===== config.mk =====
export PLATFORM = ihp-sg13g2
export DESIGN_NAME = pipe_hazard_ctrl
export DESIGN_NICKNAME = d
export VERILOG_FILES = /design/src/rtl/pipe_hazard_ctrl.sv
export SDC_FILE = /design/constraint.sdc
export NUM_CORES = 1
export LEC_CHECK = 0
export CAP_MARGIN = 25
export CORE_AREA = 22 22 97 137
export CTS_CLUSTER_DIAMETER = 200
export DETAILED_ROUTE_END_ITERATION = 10
export DIE_AREA = 0 0 119 159
export DONT_BUFFER_PORTS = 1
export PLACE_DENSITY = 0.51
export SETUP_SLACK_MARGIN = 0.3
export SLEW_MARGIN = 20
export SYNTH_ARGS = -nofsm -noshare
export SYNTH_HDL_FRONTEND = slang
export SYNTH_SLANG_ARGS = --single-unit
export TNS_END_PERCENT = 50

===== constraint.sdc =====
create_clock -name clk -period 0.9 [get_ports clk]
set_input_delay 0.135 -clock clk [delete_from_list [all_inputs] [get_ports clk]]
set_output_delay 0.135 -clock clk [all_outputs]
set_load 0.05 [all_outputs]

===== src/rtl/pipe_hazard_ctrl.sv =====
`default_nettype none
// ============================================================================
// Module  : pipe_hazard_ctrl
// Purpose : Shift-register scoreboard giving per-operand forwarding selects,
//           load-use stall and decode-stage write enables. Optional macro
//           HAZ_PERF_CNT_EN adds saturating stall_cnt / fwd_cnt counters.
// Revision: 1.0 - initial release
// ============================================================================
module pipe_hazard_ctrl #(
    parameter int REG_AW   = 5,
    parameter int DEPTH    = 3,
    parameter int LOAD_LAT = 1,
    parameter int NSRC     = 2,
    parameter int SELW     = $clog2(DEPTH + 1)
) (
    input  logic                   clk,
    input  logic                   reset,
    input  logic                   hold,
    input  logic                   flush,
    input  logic                   id_valid,
    input  logic                   id_regwrite,
    input  logic                   id_memread,
    input  logic [REG_AW-1:0]      id_rd,
    input  logic [NSRC*REG_AW-1:0] id_src,
    input  logic [NSRC-1:0]        id_src_used,
    output logic [NSRC*SELW-1:0]   fwd_sel,
    output logic                   stall,
    output logic                   pc_write,
    output logic                   ifid_write,
    output logic                   ctrl_zero
`ifdef HAZ_PERF_CNT_EN
    ,
    output logic [15:0]            stall_cnt,
    output logic [15:0]            fwd_cnt
`endif
);

    logic [DEPTH:1]    sb_valid;
    logic [DEPTH:1]    sb_regwrite;
    logic [DEPTH:1]    sb_memread;
    logic [REG_AW-1:0] sb_rd [1:DEPTH];
    logic [NSRC-1:0]   blocked;
    logic              accept;

    always_comb begin
        fwd_sel = '0;
        blocked = '0;
        for (int i = 0; i < NSRC; i++) begin
            // Scan oldest to youngest so the youngest producer is the final write.
            for (int k = DEPTH; k >= 1; k--) begin
                if (id_valid && id_src_used[i] && sb_valid[k] && sb_regwrite[k] &&
                    (sb_rd[k] == id_src[i*REG_AW +: REG_AW]) && (sb_rd[k] != '0)) begin
                    fwd_sel[i*SELW +: SELW] = SELW'(k);
                    blocked[i]              = sb_memread[k] && (k <= LOAD_LAT);
                end
            end
        end
    end

    assign stall      = id_valid & (|blocked);
    assign pc_write   = ~stall & ~hold;
    assign ifid_write = ~stall & ~hold;
    assign ctrl_zero  = stall | flush;
    assign accept     = id_valid & ~stall & ~flush;

    always_ff @(posedge clk or negedge reset) begin
        if (!reset) begin
            sb_valid    <= '0;
            sb_regwrite <= '0;
            sb_memread  <= '0;
            for (int k = 1; k <= DEPTH; k++) begin
                sb_rd[k] <= '0;
            end
        end else if (!hold) begin
            sb_valid[DEPTH:2]    <= sb_valid[DEPTH-1:1];
            sb_regwrite[DEPTH:2] <= sb_regwrite[DEPTH-1:1];
            sb_memread[DEPTH:2]  <= sb_memread[DEPTH-1:1];
            for (int k = DEPTH; k >= 2; k--) begin
                sb_rd[k] <= sb_rd[k-1];
            end
            sb_valid[1]    <= accept;
            sb_regwrite[1] <= accept & id_regwrite;
            sb_memread[1]  <= accept & id_memread;
            sb_rd[1]       <= accept ? id_rd : '0;
        end
    end

`ifdef HAZ_PERF_CNT_EN
    always_ff @(posedge clk or negedge reset) begin
        if (!reset) begin
            stall_cnt <= '0;
            fwd_cnt   <= '0;
        end else if (!hold) begin
            if (stall && (stall_cnt != 16'hFFFF)) begin
                stall_cnt <= stall_cnt + 16'd1;
            end
            if (!stall && id_valid && (|fwd_sel) && (fwd_cnt != 16'hFFFF)) begin
                fwd_cnt <= fwd_cnt + 16'd1;
            end
        end
    end
`endif

endmodule
`default_nettype wire


======== Word-level counts from Yosys, hierarchy flattened ========
Cells that the tools add are included.
Widths: inputs -> output; s select.
operators by class
  add/subtract/negate cells ............... 0
  multipliers ............................. 0
  divide/modulo/power cells ............... 0
  $lt $le $gt $ge ......................... 0
  equality and inequality tests ........... 6
  shifts and indexed selects .............. 0
  mux-type cells .......................... 9
  bitwise logic cells ..................... 10
  reduce and logical (&&, ||, !) cells .... 30
operator list
  cell               number
  $eq 5x5->1         6
  $logic_and 1x1->1  26
  $reduce_bool 5->1  3
  $mux 2             6
  $and 1x1->1        6
  $mux 5             1
  $not 1->1          3
  $mux 1             2
  $reduce_or 2->1    1
  $or 1x1->1         1
word-level totals
  register bits ........................... 22
  latch bits .............................. 0
  RAM bits ................................ 0
  bits in read-only memories .............. 0
  output and inout port bits .............. 8
  memories kept ........................... 0

======== Depth between registers and ports, before layout ========
Gate-level depths: netlist of run 1.
  depth in word-level cells ............... 12
  mapped depth ............................ 7
  mapped depth without buffers ............ 5

======== Worst setup path after synthesis of run 1 ========
Ideal clock, no wire load.
  path kind ............................... register -> output
  start point ............................. reg sb_rd[10] in the netlist's numbering
  end point ............................... out pc_write
  arrival time ............................ 1352 ps
  data required time ...................... 765 ps
  slack ................................... -587 ps
  cell stages (with the launch flop) ...... 8
  path buffers ............................ 2
  path through ............................ dfrbpq_1 -> nor4_1 -> a21oi_2 -> nand2_1 -> nor2_2 -> buf_8 -> nor2_1 -> buf_1
on the way
  longest elaborated chain between the ends .. 8
RTL lines
  element                          line  source
  start, declared                  41    logic [REG_AW-1:0] sb_rd [1:DEPTH];
  start signal, assigned by index  79    sb_rd[k] <= sb_rd[k-1];
  $eq 5x5->1                       52    (sb_rd[k] == id_src[i*REG_AW +: REG_AW]) && (sb_rd[k] != '0)) begin
  $logic_and 1x1->1                51    if (id_valid && id_src_used[i] && sb_valid[k] && sb_regwrite[k] &&
  $logic_and 1x1->1                52
  $mux 1                           51
  $reduce_or 2->1 *                60    assign stall = id_valid & (|blocked);
  $and 1x1->1 *                    60
  via stall                        27    output logic stall,
  $not 1->1 *                      n/a
  $and 1x1->1 *                    n/a
  end, declared                    28    output logic pc_write,
The timed path passes the listed nets; every way through them passes the cells marked *.

======== Final worst setup path of run 1 ========
  start point ............................. reg sb_rd[8] in the netlist's numbering
  end point ............................... out fwd_sel[1]
on the way
  longest elaborated chain between the ends .. 5
RTL lines
  element                line  source
  $eq 5x5->1             52
  $logic_and 1x1->1      51
  $logic_and 1x1->1 *    52
  $mux 2 * (2 in a row)  51
  end, declared          26    output logic [NSRC*SELW-1:0] fwd_sel,
Mark *: on every way between the ends. The rest lies on a longest branch, timed or not.

==> results of run 1 <==
-- placed cells by master (no fill, tap or decap), types with 4 or more instances in the layout --
master / netlist / layout
dfrbpq_1: 22 / 9
xor2_1: 22 / 22
buf_1: 3 / 34
inv_1: 4 / 5
buf_4: 0 / 6
buf_8: 1 / 7
dfrbpq_2: 0 / 13
xnor2_1: 8 / 8
nor4_2: 2 / 6
nand2_1: 23 / 22
buf_2: 1 / 5
nor2_1: 5 / 4
mux2_1: 12 / 12
o21ai_1: 11 / 11
-- flip-flops by register name (all words and copies together) (netlist names) --
name         flops
sb_valid         3
sb_regwrite      3
sb_rd           15
sb_memread       1
-- worst max-delay path by stage --
stage | endpoint | depth (start not counted)
after CTS | fwd_sel[1] | 6
after global placement | fwd_sel[1] | 6
after detailed placement | fwd_sel[1] | 6
after global routing | fwd_sel[1] | 6
after floorplan | pc_write | 7
final | fwd_sel[1] | 6
-- power breakdown --
group,internal (mW),total [mW],switching (mW)
logic,0.160,0.277,0.116
registers,1.43,1.47,0.0437
clock network,0.224,0.456,0.232
-- kinds of logic (layout without fill, tap and decap cells) --
| family | Yosys count | after routing | synth area share, % |
|---|---|---|---|
| xor gates and xnor gates | 30 | 30 | 17.8 |
| AOI/OAI and AO/OA | 16 | 16 | 6.37 |
| muxes | 13 | 13 | 9.70 |
| DFF | 22 | 22 | 44.0 |
| buffers and inverters | 9 | 58 | 3.11 |
| and+or+nand+nor | 50 | 50 | 19.0 |
-- critical path, delay by kind of cell, from the launching register on --
kind / cells / cell delay [ns]
and+or+nand+nor: 2 / 0.40
DFF: 1 / 0.21
buffers and inverters: 2 / 0.20
AOI/OAI and AO/OA: 1 / 0.13
xor gates and xnor gates: 1 / 0.08
-- per-stage QoR --
stage / std cells / power (mW) / utilization (%) / instance area (um^2) / worst slack [ns]
2_1_floorplan: 140 / 1.67 / - / 2510 / -0.240
3_3_place_gp: 176 / 1.75 / 33.7 / 2860 / -0.179
3_5_place_dp: 176 / 1.75 / 33.7 / 2860 / -0.232
4_1_cts: 185 / 2.21 / 35.0 / 2970 / -0.455
5_1_grt: 189 / 2.28 / 35.6 / 3030 / -0.535
6_report: 189 / 2.20 / 35.6 / 3030 / -0.447
-- final cells by class --
type	instances	area (um^2)	share of cell area [%]
clock inverter	2	10.9	0.360
inverter	4	23.6	0.779
sequential	22	1100	36.4
timing repair buffer	46	464	15.3
multi-input combinational	109	1350	44.5
clock buffer	6	79.8	2.64
-- timing repair --
item / in CTS / in global routing
resized for setup: 2 / 5
setup endpoints to repair: 16 / 17
setup buffers: 1 / 4
endpoints found under the hold margin: 0 / 0
pin swaps: 9 / 6
-- metal layers --
metal   share of wire (%)  vias up  track usage, %
Metal5                  0        -               0
Metal4                1.3        0               0
Metal3                 38       15            5.63
Metal2                 60      519            11.4
Metal1                  -      592               -
==> results by group, run 1 <==
Floorplanning
  – N_taps: 0
  – Die Area: 18900 um^2
  – Die Width: 119 um
  – Initial Utilization: 28.8%
  – Die H: 159 um
  – I/O pin total: 32
  – Total core area: 8490 um^2
  – FP Rows: 30

Clock tree
  – Longest Clk Path Bufs: 2
  – CTS clk-pin slew, worst paths: 0.05 ns
  – CTS tree: done
  – Num CTS Buffers: 5
  – Hold buffers post-CTS: 0
  – H-tree Lvls: 2
  – Worst-Skew Late Latency: 0.19 ns
  – Clk root buf: buf_4
  – Clock tree sinks: 22

Place
  – I/O Buffers: 0
  – Hpwl dp: 4.45 mm
  – Gpl congestion: 0.510

Synth
  – Post-synthesis sequential area ratio: 44.0%
  – Cells after Synth: 140
  – Top cells by area in the synthesized netlist: dfrbpq_1 44%, xor2_1 13%, mux2_1 8.9%
  – Top-area cell type share of the netlist area: 44.0%
  – Syn. warnings: 1
  – Most frequent cell after synthesis: nand2_1
  – Yosys cell types: 25
  – Top FF cell, synth: dfrbpq_1
  – Avg Cell Area, Syn: 17.5 um^2
  – Seq cells post-synth: 22
  – Mapped cell area: 2450 um^2
  – Synth area leader: dfrbpq_1
  – Commonest cells post-synth: 23 x nand2_1, 22 x dfrbpq_1, 22 x xor2_1
  – Synthesized net count: 164

Power and ir drop
  – PwrDens: 728 nW/um^2
  – Pleak: 353 nW
  – Worst VDD drop: 4.16 mV

Drt
  – WL Metal2: 3.30 mm
  – Vias: 1126
  – Routed length per instance: 28.9 um
  – 1st-iter DRT viols: 71
  – WL Metal4: 71 um
  – Pre-Repair DR Iteration Count: 4
  – DRC violations left: 0
  – Vias per cell: 5.96
  – Total Wirelength: 5.47 mm
  – Antenna viol nets, final: 0
  – Metal3 WL post-DR: 2.10 mm

STA
  – Hold Slack: 0.0257 ns
  – Worst Skew: 0.00693 ns
  – Worst-margin pin slew: 0.276 ns
  – Fin. Hold Viols: 0
  – Final worst path period share: 150%
  – Setup tns final: -4.18 ns
  – Slew Viols, Final: 0
  – Fmax: 742 MHz
  – Max_slew headroom: 89.0%
  – Pins over their fanout limit: 0
  – Final min period: 1.35 ns
  – RSZ-0062 raised after global routing: yes
  – Final WS setup: -0.447 ns
  – Final setup viols: 16

Worst setup path
  – Reg2Reg Setup Slack: -0.16 ns
  – Crit path from: sb_rd[8]$_DFFE_PN0N_
  – WP data required: 0.76 ns
  – CP Data Arrival Time: 1.21 ns
  – Max Fanout on Critical Path: 3
  – CP max stage cell: dfrbpq_2
  – Setup crit start kind: flip-flop
  – Depth of the most critical reg-to-reg path: 6
  – Crit path capture type: primary output
  – Crit path cell chain: buf_8, xnor2_1, nand4_1, or4_1, a22oi_1, buf_8
  – Most frequent CP cell: buf_8
  – Crit path largest cell delay: 0.21 ns
  – RR Endpoint: sb_rd[12]$_DFFE_PN0N_
  – Worst r2r src: sb_rd[14]$_DFFE_PN0N_
  – Critical path type: reg -> out

Cells and area
  – Ant diodes: 0
  – Layout Nets: 212
  – Filler cells: 568
  – Layout area overhead: 23.6%
  – Share of layout cells above drive strength 1: 23.8%

GRT
  – Global-route wire length before repair: 8.29 mm
  – GR Util All Layers: 4.09%
  – Vias in the first global route: 1138
  – Initial antenna violation count: 0
  – Overflow after GRT: 0
  – Largest net degree at the start of global routing: 26

Outcome
  – Violated checks: setup timing
  – Status: finished with violations

Flow run
  – Max-cap violations: 0

Min path
  – Hold Crit Endpoint: sb_rd[7]$_DFFE_PN0N_
  – Worst Min Path Start: hold
  – Worst min-delay path category: in -> reg
  – Worst hold stages: 1
No activity file was read; power rests on OpenSTA's default activity.
==> run 2, diff against run 1 <==
Settings changed: REMOVE_ABC_BUFFERS from default to 1.
==> run 2 against run 1 <==
Compared with the run above: first-iteration DRC count fell by 17%; utilization fell by 0.98 points; critical endpoint is now fwd_sel[0]; global-route usage barely moved; cell count fell by 3.7%; register-to-register slack got worse by 0.11 ns; the flow still finishes with violations (setup timing).
==> results by group, run 2 (synthesis results as in run 1) <==
Cells and area
  – Largest register FFs: 15 (unchanged)
  – Commonest non-fill, non-tap cell in the layout: buf_1
  – Largest registers: sb_rd (15), sb_regwrite (3), sb_valid (3)
  – Most flop-heavy register: sb_rd
  – Commonest non-fill, non-tap cells in the layout: 29 x buf_1, 23 x nand2_1, 22 x xor2_1, 18 x dfrbpq_1, 12 x mux2_1
  – Ant diodes: 0 (unchanged)
  – Post-Layout Cell Count: 182 (-3.7%)
  – Layout area overhead: 20.1%
  – Share of layout cells above drive strength 1: 17.6% (-6.2 points)
  – Layout Nets: 206 (-2.8%)

Floorplanning
  – Die H: 159 um (unchanged)
  – Die Width: 119 um (unchanged)
  – FP Rows: 30 (unchanged)
  – Total core area: 8490 um^2 (unchanged)
  – Die Area: 18900 um^2 (unchanged)
  – Initial Utilization: 28.8% (unchanged)
  – N_taps: 0 (unchanged)
  – I/O pin total: 32 (unchanged)

STA
  – Final WS setup: -0.439 ns (+0.00789 ns)
  – Fin. Hold Viols: 0 (unchanged)
  – Final setup viols: 16 (unchanged)
  – Final min period: 1.34 ns (-0.00789 ns)
  – Final worst path period share: 149% (-0.88 points)
  – Setup tns final: -4.89 ns (-0.703 ns)
  – Worst Skew: 0.00366 ns (-0.00327 ns)
  – Slew Viols, Final: 0 (unchanged)
  – Pins over their fanout limit: 0 (unchanged)
  – Max_slew headroom: 90.1% (+1.1 points)
  – Worst-margin pin slew: 0.249 ns (-0.0264 ns)
  – RSZ-0062 raised after global routing: yes
  – Fmax: 747 MHz (+0.59%)

GRT
  – Initial antenna violation count: 0 (unchanged)
  – GR Util All Layers: 4.08% (-0.011 points)
  – Vias in the first global route: 1145 (+0.62%)
  – Largest net degree at the start of global routing: 26 (unchanged)
  – Overflow after GRT: 0 (unchanged)
  – Global-route wire length before repair: 8.20 mm (-1.1%)

Worst setup path
  – CP Data Arrival Time: 1.20 ns (about the same)
  – Crit path capture type: primary output
  – CP max stage cell: dfrbpq_2
  – Setup crit start kind: flip-flop
  – Crit path cell chain: xnor2_1, nand4_1, buf_1, nor4_2, o21ai_1, buf_8
  – Crit path largest cell delay: 0.22 ns (about the same)
  – WP data required: 0.76 ns (about the same)
  – Worst Path Buf+Inv: 2 (unchanged)
  – Top Family by Delay on Critical Path: simple AND/OR/NAND/NOR gates
  – Critical path type: reg -> out
  – Max Fanout on Critical Path: 4 (+1)

Clock tree
  – Worst-Skew Late Latency: 0.19 ns (about the same)
  – Num CTS Buffers: 5 (unchanged)
  – H-tree Lvls: 2 (unchanged)
  – Longest Clk Path Bufs: 2 (unchanged)
  – CTS clk-pin slew, worst paths: 0.04 ns (about the same)
  – Clk root buf: buf_4
  – Clock tree sinks: 22 (unchanged)
  – CTS tree: done

Power and ir drop
  – PwrDens: 736 nW/um^2 (+1.1%)
  – Pleak: 356 nW (+0.99%)
  – Worst VDD drop: 5.26 mV (+27%)
  – Power Total: 2.17 mW (-1.7%)

Place
  – Hpwl dp: 4.25 mm (-4.4%)
  – Gpl congestion: 0.515 (+0.92%)
  – Dpl ws: -0.255 ns (-0.0224 ns)
  – Placed insts: 169 (-4.0%)
  – I/O Buffers: 0 (unchanged)

Drt
  – DRC violations left: 0 (unchanged)
  – Vias: 1080 (-4.1%)
  – WL Metal4: 83 um (+17%)
  – 1st-iter DRT viols: 59 (-17%)
  – WL Metal2: 2.99 mm (-9.3%)
  – Antenna viol nets, final: 0 (unchanged)
  – Total Wirelength: 5.30 mm (-3.0%)
  – Routed length per instance: 29.1 um (+0.71%)
  – Metal3 WL post-DR: 2.23 mm (+6.2%)
  – Vias per cell: 5.93 (-0.40%)
  – Pre-Repair DR Iteration Count: 4 (unchanged)

Min path
  – Worst min-delay path category: in -> reg

Outcome
  – Violated checks: setup timing
  – Status: finished with violations

Flow run
  – Max-cap violations: 0 (unchanged)
==> run 2: worst paths after layout <==
| check | cells past startpoint | from | slack (ns) | endpoint |
|---|---|---|---|---|
| max | 6 | sb_rd[7]$_DFFE_PN0N_ | -0.44 | fwd_sel[0] |
| min | 1 | hold | 0.02 | sb_rd[7]$_DFFE_PN0N_ |
| max reg2reg | 8 | sb_rd[10]$_DFFE_PN0N_ | -0.27 | sb_rd[10]$_DFFE_PN0N_ |
| min reg2reg | 2 | sb_memread[1]$_DFFE_PN0N_ | 0.29 | sb_memread[1]$_DFFE_PN0N_ |
| max in group asynchronous | 0 | reset | 0.84 | sb_rd[4]$_DFFE_PN0N_ |
| min in group asynchronous | 0 | reset | 0.04 | sb_valid[1]$_DFFE_PN0N_ |
==> run 2: what timing repair did <==
item                                    4_1_cts  5_1_grt
hold buffers                                  0        0
resized for setup                             7        4
pin swaps                                     8        8
setup buffers                                 4        2
endpoints found under the setup margin       17       19
==> run 2: layout make-up <==
class / instances / area, um^2
timing repair buffer: 40 / 403
sequential: 22 / 1090
fill: 571 / 5550
multi-input combinational: 109 / 1350
inverter: 4 / 21.8
clock inverter: 2 / 10.9
clock buffer: 5 / 72.6
==> run 2: power by group <==
| group | internal [mW] | total [mW] | switching (mW) |
|---|---|---|---|
| clock | 0.212 | 0.435 | 0.223 |
| sequential | 1.42 | 1.47 | 0.0458 |
| combinational | 0.149 | 0.266 | 0.117 |
==> run 2: per-stage QoR <==
step                instance area [um^2]  hold slack (ns)  utilization [%]
floorplan                           2400            0.209                -
global placement                    2750            0.240             32.4
detailed placement                  2750            0.239             32.4
CTS                                 2900           0.0319             34.2
global route                        2940           0.0275             34.7
finish                              2940           0.0203             34.7
==> run 2: routing by layer <==
metal | GRT usage (%) | part of all wire, %
Metal3 | 5.85 | 42
Metal4 | 0 | 1.6
Metal5 | 0 | 0
Metal2 | 11.1 | 56
==> run 3, diff against run 2 <==
Settings changed: CORE_AREA 22 22 97 137 to 18 18 93 133, DIE_AREA 0 0 119 159 to 0 0 111 151.
==> run 3 against run 2 <==
Compared with the run above: utilization is 0.46 points higher; largest power group unchanged; flip-flop and latch count stayed put; the run still ends with setup timing unresolved; critical path depth is 1 lower; sequential power hardly changed; combinational power hardly changed; power is 0.32% higher; register-to-register slack better by 0.05 ns.
==> results by group, run 3 (synthesis results as in run 1) <==
Outcome
  – Status: finished with violations
  – Violated checks: setup timing

Cells and area
  – Commonest non-fill, non-tap cells in the layout: 31 x buf_1, 22 x xor2_1, 22 x nand2_1, 14 x dfrbpq_1, 12 x mux2_1
  – Ant diodes: 0 (unchanged)
  – Largest registers: sb_rd (15), sb_regwrite (3), sb_valid (3)
  – Fin util: 35.1% (+0.46 points)
  – Largest register FFs: 15 (unchanged)
  – Commonest non-fill, non-tap cell in the layout: buf_1
  – Layout Nets: 210 (+1.9%)
  – Most flop-heavy register: sb_rd
  – Share of layout cells above drive strength 1: 19.4% (+1.8 points)
  – Layout area overhead: 21.0%

STA
  – Hold Slack: 0.0383 ns (+0.0180 ns)
  – Max_slew headroom: 89.9% (-0.19 points)
  – Final setup viols: 16 (unchanged)
  – Worst-margin pin slew: 0.254 ns (+0.00489 ns)
  – Final worst path period share: 149% (+0.47 points)
  – Final min period: 1.34 ns (+0.00419 ns)
  – Fin. Hold Viols: 0 (unchanged)
  – Final WS setup: -0.443 ns (-0.00419 ns)
  – Pins over their fanout limit: 0 (unchanged)
  – Worst Skew: 0.00323 ns (-0.000430 ns)
  – RSZ-0062 raised after global routing: yes
  – Slew Viols, Final: 0 (unchanged)
  – Fmax: 744 MHz (-0.31%)

Drt
  – Routed length per instance: 29.1 um (-0.16%)
  – WL Metal4: 211 um (+150%)
  – Pre-Repair DR Iteration Count: 4 (unchanged)
  – Vias: 1138 (+5.4%)
  – Metal3 WL post-DR: 1.82 mm (-18%)
  – Vias per cell: 6.12 (+3.1%)
  – DRC violations left: 0 (unchanged)
  – Total Wirelength: 5.41 mm (+2.0%)
  – WL Metal2: 3.37 mm (+13%)
  – Top Metal Used: Metal4
  – 1st-iter DRT viols: 73 (+24%)
  – Antenna viol nets, final: 0 (unchanged)

Floorplanning
  – I/O pin total: 32 (unchanged)
  – Die H: 151 um (-5.0%)
  – N_taps: 0 (unchanged)
  – Die Width: 111 um (-6.7%)
  – Die Area: 16800 um^2 (-11%)
  – FP Rows: 30 (unchanged)
  – Total core area: 8440 um^2 (-0.64%)
  – Initial Utilization: 29.0% (+0.19 points)

Worst setup path
  – Crit path capture type: primary output
  – Depth of the most critical reg-to-reg path: 7 (-1)
  – Critical path type: reg -> out
  – Crit path cell chain: xnor2_1, nand4_1, or4_1, a22oi_1, buf_8
  – Worst r2r src: sb_rd[12]$_DFFE_PN0N_
  – CP Data Arrival Time: 1.21 ns (about the same)
  – Max Fanout on Critical Path: 4 (unchanged)
  – Crit path largest cell delay: 0.22 ns (about the same)
  – RR Endpoint: sb_regwrite[1]$_DFFE_PN0N_
  – Reg2Reg Setup Slack: -0.22 ns (+0.05 ns)
  – WP data required: 0.76 ns (about the same)
  – Setup crit start kind: flip-flop
  – CP max stage cell: dfrbpq_2

Clock tree
  – Worst-Skew Late Latency: 0.19 ns (about the same)
  – Longest Clk Path Bufs: 2 (unchanged)
  – Clk root buf: buf_4
  – CTS clk-pin slew, worst paths: 0.05 ns (about the same)
  – CTS tree: done
  – Num CTS Buffers: 5 (unchanged)
  – H-tree Lvls: 2 (unchanged)
  – Clock tree sinks: 22 (unchanged)
  – Hold buffers post-CTS: 0 (unchanged)

Place
  – I/O Buffers: 0 (unchanged)
  – Hpwl dp: 4.36 mm (+2.5%)
  – Gpl congestion: 0.524 (+1.7%)

Power and ir drop
  – Worst VDD drop: 6.82 mV (+30%)
  – Switching part of the total power: 17.9% (+0.11 points)
  – Pleak: 358 nW (+0.43%)
  – Clk pwr share: 20.2% (about the same)
  – Internal power: 1.78 mW (+0.18%)
  – Psw: 0.389 mW (+0.95%)
  – Gate power share: 12.3% (about the same)
  – Flop pwr share: 67.5% (-0.2 points)
  – PwrDens: 734 nW/um^2 (-0.36%)
  – Power Total: 2.17 mW (+0.32%)

GRT
  – Global-route wire length before repair: 8.32 mm (+1.5%)
  – Overflow after GRT: 0 (unchanged)
  – Largest net degree at the start of global routing: 26 (unchanged)
  – Vias in the first global route: 1197 (+4.5%)
  – Initial antenna violation count: 0 (unchanged)
  – GR Util All Layers: 4.83% (+0.75 points)

Min path
  – Worst min-delay path category: in -> async

Flow run
  – Max-cap violations: 0 (unchanged)
[run 3: cell count changes in the layout (fill, tap and decap cells not counted), moves of 2 or more]
cell	before	now
nor4_2	7	3
dfrbpq_2	4	8
buf_1	29	31
dfrbpq_1	18	14
nor4_1	2	6
[run 3: layer usage]
| layer | up-vias | global-route usage [%] |
|---|---|---|
| Metal5 | - | 0 |
| Metal3 | 25 | 5.91 |
| Metal2 | 522 | 14.5 |
| Metal4 | 0 | 0.237 |
| Metal1 | 591 | - |
[run 3: area by class of cell]
class	count	area (um^2)
flip-flops and latches	22	1090
clock inverters	2	10.9
multi-input cells	109	1310
repair buffers	44	450
inverters	4	27.2
fillers	547	5470
clock buffers	5	72.6
[run 3: repair_timing]
item                                   4_1_cts  5_1_grt
resized for setup                            7       11
endpoints found under the hold margin        0        0
pin swaps                                    7       14
setup endpoints to repair                   17       19
setup buffers                                4        1
[run 3: worst max-delay path by stage]
stage                     startpoint  depth (start not counted)         end  slack [ns]
3_5_place_dp    sb_rd[6]$_DFFE_PN0N_                          5  fwd_sel[1]       -0.27
3_3_place_gp    sb_rd[6]$_DFFE_PN0N_                          5  fwd_sel[1]       -0.25
6_report        sb_rd[7]$_DFFE_PN0N_                          5  fwd_sel[3]       -0.44
5_1_grt         sb_rd[7]$_DFFE_PN0N_                          5  fwd_sel[3]       -0.52
2_1_floorplan  sb_rd[10]$_DFFE_PN0N_                          5  ifid_write       -0.60
4_1_cts         sb_rd[8]$_DFFE_PN0N_                          6  fwd_sel[3]       -0.42
[run 3: through the flow]
| step | area, um^2 | setup WS (ns) | setup TNS [ns] | instances |
|---|---|---|---|---|
| after global routing | 2960 | -0.516 | -6.17 | 186 |
| final | 2960 | -0.443 | -4.69 | 186 |
| after floorplan | 2400 | -0.598 | -4.33 | 135 |
| after detailed placement | 2770 | -0.272 | -3.16 | 174 |
| after CTS | 2920 | -0.424 | -5.30 | 185 |
| after global placement | 2770 | -0.252 | -2.86 | 174 |
[run 3: worst max-delay path: cells and delay by family (launching register included)]
| kind | cells | cell delay (ns) |
|---|---|---|
| xor+xnor | 1 | 0.10 |
| simple gates | 2 | 0.40 |
| buf+inv | 1 | 0.14 |
| compound gates | 1 | 0.15 |
| flops | 1 | 0.22 |
[run 3: power groups by stage]
stage / Combinational, mW / Sequential, mW / Clock (mW)
floorplan: 0.169 / 1.47 / 0
global placement: 0.256 / 1.47 / 0
detailed placement: 0.258 / 1.48 / 0
CTS: 0.265 / 1.46 / 0.453
global route: 0.296 / 1.47 / 0.504
finish: 0.268 / 1.47 / 0.439
